[config.mk]
export PLATFORM = asap7
export DESIGN_NAME = buffer_fill_ctrl
export DESIGN_NICKNAME = d
export VERILOG_FILES = /design/src/rtl/buffer_fill_ctrl.sv
export SDC_FILE = /design/constraint.sdc
export NUM_CORES = 1
export LEC_CHECK = 0
export BUFFER_PORTS_ARGS = -buffer_cell BUFx3_ASAP7_75t_R
export CORE_MARGIN = 2
export CORE_UTILIZATION = 45
export CORNER = TC
export DETAILED_ROUTE_END_ITERATION = 10
export PLACE_DENSITY = 0.85
export SLEW_MARGIN = 10
export SYNTH_ARGS = -nofsm -noshare
export SYNTH_HDL_FRONTEND = slang
export SYNTH_SLANG_ARGS = --single-unit
[constraint.sdc]
# times in ps, capacitances in fF
create_clock -name wr_clk -period 260 [get_ports wr_clk]
set_clock_uncertainty 10 [all_clocks]
set_input_delay 0 -clock wr_clk [delete_from_list [all_inputs] [get_ports wr_clk]]
set_output_delay 0 -clock wr_clk [all_outputs]
set_load 0.5 [all_outputs]
[src/rtl/buffer_fill_ctrl.sv]
// Write-side fill controller for the per-row activation FIFOs of the systolic array.
// Steers one valid/ready word stream row-major into ROWS buffers, COL_LEN words per row, for a programmed tile count.
module buffer_fill_ctrl #(
    parameter int ROWS    = 4,
    parameter int DWIDTH  = 16,
    parameter int COL_LEN = 8,
    parameter int TILES_W = 8
) (
    input  logic               wr_clk,
    input  logic               rstn,
    input  logic               start,
    input  logic [TILES_W-1:0] num_tiles,
    input  logic               s_valid,
    input  logic [DWIDTH-1:0]  s_data,
    output logic               s_ready,
    input  logic [ROWS-1:0]    buf_full,
    output logic [ROWS-1:0]    buf_wr_en,
    output logic [DWIDTH-1:0]  buf_din,
    output logic               busy,
    output logic               done,
    output logic [TILES_W-1:0] tile_cnt
);

    localparam int WCW = (COL_LEN > 1) ? $clog2(COL_LEN) : 1;
    localparam int RSW = (ROWS > 1) ? $clog2(ROWS) : 1;
    localparam logic [WCW-1:0] WORD_LAST = WCW'(COL_LEN - 1);
    localparam logic [RSW-1:0] ROW_LAST  = RSW'(ROWS - 1);

    typedef enum logic [1:0] {
        ST_IDLE = 2'd0,
        ST_FILL = 2'd1,
        ST_DONE = 2'd2
    } state_t;

    state_t             r_state;
    state_t             w_state_nxt;
    logic [RSW-1:0]     r_row_sel;
    logic [WCW-1:0]     r_word_cnt;
    logic [TILES_W-1:0] r_tile_cnt;
    logic [TILES_W-1:0] r_tiles_lat;

    logic               w_sel_full;
    logic               w_xfer;
    logic               w_row_end;
    logic               w_tile_end;
    logic [TILES_W-1:0] w_tile_inc;

    assign w_sel_full = buf_full[r_row_sel];
    assign w_row_end  = (r_word_cnt == WORD_LAST);
    assign w_tile_end = w_row_end && (r_row_sel == ROW_LAST);
    // tile_cnt only ever climbs to tiles_lat, so the increment cannot wrap.
    assign w_tile_inc = r_tile_cnt + TILES_W'(1);

    assign buf_din  = s_data;
    assign tile_cnt = r_tile_cnt;

    // NOTE: every signal written here gets a default first, so no path can infer a latch.
    always_comb begin
        w_state_nxt = r_state;
        s_ready     = 1'b0;
        w_xfer      = 1'b0;
        buf_wr_en   = '0;
        busy        = 1'b0;
        done        = 1'b0;
        case (r_state)
            ST_IDLE: begin
                if (start)
                    w_state_nxt = (num_tiles != '0) ? ST_FILL : ST_DONE;
            end
            ST_FILL: begin
                busy    = 1'b1;
                // Gated by rstn so a reset cycle never issues a write.
                s_ready = rstn & ~w_sel_full;
                w_xfer  = s_ready & s_valid;
                if (w_xfer) begin
                    buf_wr_en[r_row_sel] = 1'b1;
                    if (w_tile_end && (w_tile_inc == r_tiles_lat))
                        w_state_nxt = ST_DONE;
                end
            end
            ST_DONE: begin
                busy        = 1'b1;
                done        = 1'b1;
                w_state_nxt = ST_IDLE;
            end
            default: w_state_nxt = ST_IDLE;
        endcase
    end

    // NOTE: sequential state uses non-blocking assignments so every register samples pre-edge values.
    always_ff @(posedge wr_clk) begin
        if (!rstn)
            r_state <= ST_IDLE;
        else
            r_state <= w_state_nxt;
    end

    always_ff @(posedge wr_clk) begin
        if (!rstn) begin
            r_row_sel   <= '0;
            r_word_cnt  <= '0;
            r_tile_cnt  <= '0;
            r_tiles_lat <= '0;
        end else if ((r_state == ST_IDLE) && start) begin
            r_tiles_lat <= num_tiles;
            r_tile_cnt  <= '0;
            r_row_sel   <= '0;
            r_word_cnt  <= '0;
        end else if (w_xfer) begin
            if (w_row_end) begin
                r_word_cnt <= '0;
                if (r_row_sel == ROW_LAST) begin
                    r_row_sel  <= '0;
                    r_tile_cnt <= w_tile_inc;
                end else begin
                    r_row_sel <= r_row_sel + RSW'(1);
                end
            end else begin
                r_word_cnt <= r_word_cnt + WCW'(1);
            end
        end
    end

endmodule

== After elaboration in Yosys (flattened, before gate mapping) ==
Index checks and enable logic that the tools add are counted.
Operators by class
  add/subtract/negate cells: 3
  multipliers: 0
  divide/modulo/power cells: 0
  $lt $le $gt $ge: 2
  equal/unequal tests: 8
  shift-type cells: 0
  muxes and demuxes: 17
  bitwise logic cells: 4
  reduce and logical (&&, ||, !) cells: 11
Operators with widths (number)
  $mux 2: 5
  $add 8x1->8 const B: 1
  $eq 8x8->1: 1
  $mux 4: 2
  $reduce_bool 8->1: 1
  $mux 1: 6
  $ne 2x2->1 const B: 3
  $reduce_and 3->1: 2
  $eq 2x2->1 const B: 2
  $logic_and 1x1->1: 4
  $pmux 2 s2: 1
  $reduce_or 2->1: 2
  $add 3x1->3 const B: 1
  $eq 3x3->1 const B: 1
  $lt 2x3->1 const B: 1
  $mux 3: 1
  $add 2x1->2 const B: 1
  $and 1x1->1: 2
  $bmux 1 s2: 1
  $demux 1 s2: 1
  $eq 2x1->1 const B: 1
  $ge 2x1->1 const B: 1
  $logic_not 2->1: 1
  $not 1->1: 2
  $reduce_and 2->1: 1
Storage, ports and cells
  register bits after elaboration: 23
  bits in latches: 0
  RAM bits: 0
  memory bits (read-only): 0
  bits of input ports: 32
  output and inout bits: 31
  logic and storage cells: 50
  memories: 0

== Longest topological paths before layout ==
Gate-level depths: netlist of run 1.
  depth after elaboration: 7
  depth in mapped cells: 8
  gate-level depth less buffers: 7

== Worst setup path before layout of run 1 ==
OpenSTA, ideal clock, no wires.
  kind: register -> register
  from: register r_tile_cnt[0] (netlist: tile_cnt[0])
  to: register r_state[1]
  setup time: 20.5 ps
  data arrival time: 262.1 ps
  required time: 229.5 ps
  slack: -32.6 ps
  cell stages (with the launch flop): 8
  path buffers: 1
  period minus slack after synthesis: 292.6 ps
  cells stage by stage: DFFHQNx1 BUFx3 OR4x1 AND3x1 NOR2x1 AND5x2 AO21x1 AND4x2
Between the ends
  word-level cells in the longest chain between the ends: 5
Ends and longest elaborated chain
  start, declared: line 39  | logic [TILES_W-1:0] r_tile_cnt;
  start signal, assigned: line 114  | r_tile_cnt <= w_tile_inc;
  $add 8x1->8: line 52  | assign w_tile_inc = r_tile_cnt + TILES_W'(1);
  $eq 8x8->1: line 77  | if (w_tile_end && (w_tile_inc == r_tiles_lat))
  $logic_and 1x1->1: line 77
  $ne 2x2->1 (no source line)
  $reduce_and 3->1 (no source line)
  end signal, assigned: line 95  | r_state <= w_state_nxt;
  end, declared: line 35  | state_t r_state;
No other way between the ends.
A chain may end at the register's enable or synchronous reset.

== Worst setup path after layout of run 1 ==
  from: register r_row_sel[0]
  to: output port buf_wr_en[0]
Between the ends
  word-level cells in the longest chain between the ends: 7
  elaborated cells between the ends (all ways): 12
  classes of those cells: 2 x order compare; 6 x mux; 3 x bitwise; 1 x reduce/logical
Ends and longest elaborated chain
  start, declared: line 37  | logic [RSW-1:0] r_row_sel;
  start signal, assigned: line 116  | r_row_sel <= r_row_sel + RSW'(1);
  branches (longest 5 deep; another with $lt 2x3->1)
  $mux 4 *: line 75  | if (w_xfer) begin
  $mux 4 *: line 65  | case (r_state)
  end, declared: line 17  | output logic [ROWS-1:0] buf_wr_en,
Every way passes the cells marked *. The select of a mux whose other input is x is not followed.

==> results by group, run 1 <==
Detailed routing
  – Vias/cell: 6.05
  – TritonRoute pass-1 iters: 2
  – Drt initial violations: 39
  – Number of remaining DRC errors: 0
  – Final WL: 622 µm
  – Final ANT Viol Nets: 0
  – Routed vias: 2082
  – Routed len/inst: 1.81 µm

STA
  – Hold Fails Final Rpt: 0
  – Period utilization: 1.20
  – Setup ws final: -51.9 ps
  – Clock period minus worst slack: 312 ps
  – Final setup fails: 19
  – Setup tns final: -616 ps
  – Unrepaired setup endpoints after global routing: true
  – Max_slew headroom: 0.815
  – Final Max Tran Viols: 0
  – Worst-margin pin slew: 59.1 ps
  – Max Freq: 3210 MHz

Cells and area
  – Layout cell share with drive strength beyond 1: 0.626
  – Area delta synth->final: 48.1%
  – Leading cell type in the layout, fill and taps excluded: BUFx3
  – ANT cells: 0
  – NumNets Final: 327
  – Finished Core Util: 0.712
  – Commonest non-fill, non-tap cells in the layout: BUFx3, BUFx2, DFFHQNx1

Floorplanning
  – Width of the die: 11.1 µm
  – Die ar.: 124 µm²
  – Core Region: 47.7 µm²
  – Die Y: 11.1 µm
  – I/O Pins: 63
  – Row count: 25
  – Initial core utilization: 0.481

Logic synthesis
  – #FFs+latches synth: 23
  – Cells after Synth: 189
  – Synth Cell Area: 23.0 µm²
  – Post-synthesis area per instance: 0.121 µm²
  – Mapped Nets: 221
  – Distinct cells, synth: 33
  – Sequential area share after synthesis: 0.292
  – Syn. warnings: 1

Critical path
  – Critical Path Fanout Max: 4
  – Critical Path Start Type: register
  – Worst path cell trace: AND2x4 > AO211x2 > AO31x2 > INVx3 > BUFx6f > AND2x4 > AND3x1 > BUFx3
  – CP max-delay cell: DFFHQNx1
  – Cell family with most CP delay: flip-flops
  – Buf+Inv Stages, Crit Path: 3
  – Most used cell, CP: AND2x4
  – CP Class: register to primary output
  – Required time of the worst setup path: 250 ps
  – Max stage delay on crit path: 80 ps
  – Critical Path AT: 302 ps
  – Crit end category: primary output

Clock network
  – TritonCTS Buffers: 3
  – Clk buf depth: 2
  – Clock root buffer: BUFx2
  – Worst-Skew Late Latency: 51 ps
  – Clock sinks: 23
  – CTS tree: built
  – H-tree lvl count: 1
  – CTS clk-pin slew, worst paths: 43 ps

GRT
  – Vias in the first global route: 2079
  – Global-route usage over all layers: 0.0587
  – Largest net degree at the start of global routing: 17
  – First-pass GRT wire length: 951 µm
  – GRT Residual Overflow: 0

Status
  – Failing checks: negative setup slack
  – Status: complete, but fails checks

Pwr
  – Pwr Density: 7860 nW/µm²
  – Final Power: 0.267 mW
  – Leakage: 37.9 nW
  – Max rail drop VDD: 0.00212 V

Placement
  – Post-DP HPWL: 390 µm
  – Placer Congestion: 0.538
  – I/O Buffers: 30

Run
  – Max cap viols: 0

Worst hold path
  – Worst min path class: input port to primary output
==> cell families after synthesis <==
group / share of synthesized area
AO/OA/AOI/OAI: 0.154
buffers and inverters: 0.131
XOR/XNOR: 0.112
AND/OR/NAND/NOR: 0.310
flip-flops: 0.292
==> path summary, 6_finish.rpt <==
check / end / cells past startpoint / startpoint / slack, ps
max: buf_wr_en[0] / 8 / r_row_sel[0] / -52
min reg2reg: r_state[1] / 2 / r_state[1] / 69
max reg2reg: tile_cnt[7] / 7 / r_row_sel[0] / -45
min: buf_din[2] / 1 / s_data[2] / 4
==> per-layer routing <==
| metal | track usage | routed length, µm | up-vias |
|---|---|---|---|
| M1 | - | - | 832 |
| M2 | 0.0996 | 196 | 1060 |
| M3 | 0.132 | 331 | 140 |
| M4 | 0.0211 | 50 | 50 |
| M5 | 0.0303 | 45 | 0 |
| M6 | 0 | 0 | 0 |
| M7 | 0 | 0 | - |
==> power by group <==
group / switching (mW) / internal, mW / total, mW
Combinational: 0.0266 / 0.0415 / 0.0681
Clock: 0.0349 / 0.0500 / 0.0849
Sequential: 0.00429 / 0.110 / 0.114
Total: 0.0658 / 0.201 / 0.267
==> area by class of cell <==
cell class | instances | area [µm²]
Tap cell | 50 | 1.46
Multi-Input combinational cell | 118 | 13.6
Timing Repair Buffer | 126 | 10.5
Clock buffer | 4 | 0.656
Sequential cell | 23 | 6.71
Inverter | 23 | 1.08
Fill cell | 222 | 13.7
==> metrics by stage <==
step / std cells / instance area (µm²) / worst slack (ps) / hold slack (ps)
floorplan: 189 / 23.2 / -32.1 / 1.18
global placement: 279 / 28.3 / -31.0 / -9.99
detailed placement: 279 / 28.3 / -34.7 / -9.99
CTS: 337 / 33.3 / -46.5 / 2.93
global route: 344 / 34.0 / -61.9 / 4.17
finish: 344 / 34.0 / -51.9 / 3.67
==> sequential cells by signal, summed over array words and instances (netlist names) <==
register     count
r_tiles_lat      8
tile_cnt         8
r_word_cnt       3
r_row_sel        2
r_state          2
==> synthesized netlist by cell type (all sizes together) <==
master	instances	area share
AO211	1	0.010
OR3	12	0.046
AO31	1	0.010
OR5	4	0.021
OR4	6	0.027
OA211	10	0.051
OAI21	5	0.025
XNOR2	14	0.098
AND3	17	0.065
AND4	3	0.014
AND5	1	0.013
NAND2	12	0.046
NOR2	4	0.015
XOR2	2	0.014
AO21	1	0.0038
INV	23	0.046
OA21	2	0.0089
BUF	25	0.085
DFFHQN	23	0.29
OA31	1	0.0095
AOI21	4	0.020
AOI211	2	0.015
NAND3	1	0.0070
OR2	3	0.011
AND2	12	0.046
==> worst register-to-register path, delay by kind of cell (launching register included) <==
kind / cells / stage delay, ps
xor gates and xnor gates: 1 / 31
DFF: 1 / 80
and+or+nand+nor: 3 / 103
buffers and inverters: 1 / 26
AOI/OAI and AO/OA: 2 / 50
==> what timing repair did <==
item                       in CTS  in global routing
hold endpoints to repair       29                  0
hold buffers                   46                  0
pin swaps                      10                 18
setup endpoints to repair      19                 20
setup buffers                   8                  9
resized for setup               5                  5
Power figures use the tool's default switching activity.
==> run 2: changes to the inputs <==
- ABC_AREA: unset -> 1
- CELL_PAD_IN_SITES_DETAIL_PLACEMENT: unset -> 2
- CELL_PAD_IN_SITES_GLOBAL_PLACEMENT: unset -> 2
- CORE_UTILIZATION: 45 -> 29
- PLACE_DENSITY: 0.85 -> 0.88
- SKIP_LAST_GASP: unset -> 1
==> results by group, run 2 <==
Logic synthesis
  – Leading area contributor after synthesis: DFFHQNx1
  – #FFs+latches synth: 23 (unchanged)
  – Simple logic cell fraction of the synthesized area: 0.303 (-0.00713)
  – Largest family of logic cells by synthesized area: simple AND/OR/NAND/NOR gates
  – Synth top area share: 0.265 (-0.0268)
  – Syn. warnings: 1 (unchanged)
  – XOR/XNOR Fraction of Synth Area: 0.0381 (-0.0743)
  – Cells after Synth: 207 (+9.5%)
  – Post-synthesis compound-gate area fraction: 0.261 (+0.106)
  – Asr flop ratio synth: 0 (unchanged)
  – Adder-cell share of the synthesized area: 0 (unchanged)
  – Mapped Nets: 239 (+8.1%)
  – Sequential area share after synthesis: 0.265 (-0.0268)
  – Synth Cell Area: 25.3 µm² (+10%)
  – Post-synthesis area per instance: 0.122 µm² (+0.53%)
  – Top cells by area, synth: DFFHQNx1, OA21x2, AOI21x1, NOR2x1, OAI21x1
  – Commonest cells post-synth: OA21x2, DFFHQNx1, BUFx2
  – Most frequent cell after synthesis: OA21x2
  – Distinct cells, synth: 31 (-6.1%)
  – Synth Flop Type: DFFHQNx1

STA
  – Final Max Tran Viols: 0 (unchanged)
  – Unrepaired setup endpoints after global routing: true
  – Max_slew headroom: 0.746 (-0.0694)
  – Hold Fails Final Rpt: 0 (unchanged)
  – Clock period minus worst slack: 329 ps (+17.1 ps)
  – Setup ws final: -69.0 ps (-17.1 ps)
  – Max Freq: 3040 MHz (-5.2%)
  – Hold WS: 3.69 ps (+0.0137 ps)
  – Period utilization: 1.27 (+0.0657)
  – Worst-margin pin slew: 81.3 ps (+22.2 ps)
  – Final setup fails: 20 (+1)

GRT
  – GRT Residual Overflow: 0 (unchanged)
  – First-pass GRT wire length: 1.28 mm (+34%)
  – Global-route usage over all layers: 0.0559 (-0.00278)
  – Vias in the first global route: 2313 (+11%)
  – Largest net degree at the start of global routing: 14 (-3)

Floorplanning
  – Initial core utilization: 0.307 (-0.174)
  – Die ar.: 178 µm² (+43%)
  – Row count: 33 (+32%)
  – Die Y: 13.3 µm (+20%)
  – Width of the die: 13.3 µm (+20%)
  – Core Region: 82.3 µm² (+72%)
  – I/O Pins: 63 (unchanged)

Clock network
  – H-tree lvl count: 1 (unchanged)
  – Clk buf depth: 2 (unchanged)
  – CTS tree: built
  – Clock root buffer: BUFx2
  – Worst-Skew Late Latency: 51 ps (about the same)
  – Clock sinks: 23 (unchanged)
  – TritonCTS Buffers: 3 (unchanged)
  – CTS clk-pin slew, worst paths: 42 ps (about the same)

Detailed routing
  – DR WL M3: 445 µm (+34%)
  – Routed vias: 2182 (+4.8%)
  – Wire length on M4: 67 µm (+34%)
  – Number of remaining DRC errors: 0 (unchanged)
  – Wl on M2: 301 µm (+54%)
  – Drt initial violations: 40 (+2.6%)
  – Top Metal Used: M5
  – Vias/cell: 5.87 (-3.1%)
  – Final WL: 848 µm (+36%)
  – Routed len/inst: 2.28 µm (+26%)
  – TritonRoute pass-1 iters: 2 (unchanged)
  – Final ANT Viol Nets: 0 (unchanged)

Critical path
  – Required time of the worst setup path: 250 ps (about the same)
  – Worst reg2reg setup slack: -50 ps (-5 ps)
  – R2R depth: 12 (+5)
  – Launch point of the worst path: r_row_sel[1]
  – Reg-to-Reg End: r_state[0]
  – Critical Path Fanout Max: 5 (+1)
  – Crit end category: primary output
  – Critical Path Start Type: register
  – Worst R2R Start: r_row_sel[1]
  – CP Class: register to primary output
  – Critical Path AT: 319 ps (+17 ps)
  – CP endpoint: buf_wr_en[2]

Cells and area
  – NumNets Final: 339 (+3.7%)
  – Commonest non-fill, non-tap cells in the layout: BUFx3, BUFx2, OA21x2
  – ANT cells: 0 (unchanged)
  – Non-Filler Instances: 372 (+8.1%)
  – Layout cell share with drive strength beyond 1: 0.641 (+0.0147)
  – Leading cell type in the layout, fill and taps excluded: BUFx3
  – Area delta synth->final: 44.6%

Pwr
  – Max rail drop VDD: 0.00223 V (+5.0%)
  – Leakage: 40.6 nW (+7.3%)
  – Pwr Density: 6690 nW/µm² (-15%)

Placement
  – Placer Congestion: 0.524 (-2.7%)
  – Placed cell count: 309 (+11%)
  – Post-DP HPWL: 500 µm (+28%)
  – I/O Buffers: 30 (unchanged)

Worst hold path
  – Worst hold start: s_data[15]
  – Worst min path class: input port to primary output

Status
  – Status: complete, but fails checks
  – Failing checks: negative setup slack

Run
  – Max cap viols: 0 (unchanged)
run 2: worst max-delay path: stages (launching register included):
cell and delay (ps):
DFFHQNx1 78, BUFx3 29, NAND3x1 14, NAND2x1 23
NOR2x2 17, BUFx6f 20, NAND2x2 16, NOR2x2 14
BUFx6f 21, AND2x4 17, BUFx3 16
run 2: area by class of cell:
cell class,count,area [µm²]
inverter,25,1.47
clock buffer,4,0.423
sequential,23,6.75
fill,510,45.7
tap,66,1.92
multi-input combinational,137,15.7
timing repair buffer,117,10.3
run 2: what timing repair did:
| action | in CTS | in global routing |
|---|---|---|
| resized for setup | 19 | 5 |
| pin swaps | 21 | 8 |
| setup endpoints to repair | 20 | 20 |
| setup buffers | 8 | 4 |
| gates cloned | 1 | 0 |
| hold endpoints to repair | 29 | 0 |
| hold buffers | 47 | 0 |
run 2: how the worst min path moves through the flow:
stage               endpoint  cells after the start  slack (ps)
2_1_floorplan  r_word_cnt[0]                      2        -0.2
3_3_place_gp     buf_din[11]                      0         -10
3_5_place_dp     buf_din[11]                      0         -10
4_1_cts           r_state[1]                      5           2
5_1_grt           r_state[1]                      5           2
6_report         buf_din[15]                      1           4
run 2: through the flow:
stage                     power, mW  setup WS (ps)  utilization  instance area, µm²  setup TNS, ps
final                         0.244          -69.0        0.444                36.6           -906
after global routing          0.251          -83.1        0.444                36.6          -1091
after CTS                     0.242          -61.3        0.439                36.1           -580
after detailed placement      0.166          -30.7        0.373                30.7           -360
after global placement        0.164          -23.3        0.373                30.7           -259
after floorplan               0.156          -11.4            -                25.4          -48.8
run 2: power breakdown:
group	internal, mW	leakage (nW)	switching (mW)	total, mW
clock	0.0281	0.512	0.0346	0.0627
combinational	0.0378	34.9	0.0301	0.0680
sequential	0.110	5.26	0.00383	0.114
run 2: cell families after synthesis:
group                  after synthesis
AO/OA/AOI/OAI                       61
flip-flops                          23
XOR/XNOR                             6
AND/OR/NAND/NOR                     69
buffers and inverters               48
run 2: per-layer routing:
layer,GRT usage,vias up
M3,0.125,107
M6,0,0
M4,0.0213,32
M5,0.0179,0
M1,-,860
M2,0.104,1183
M7,0,-
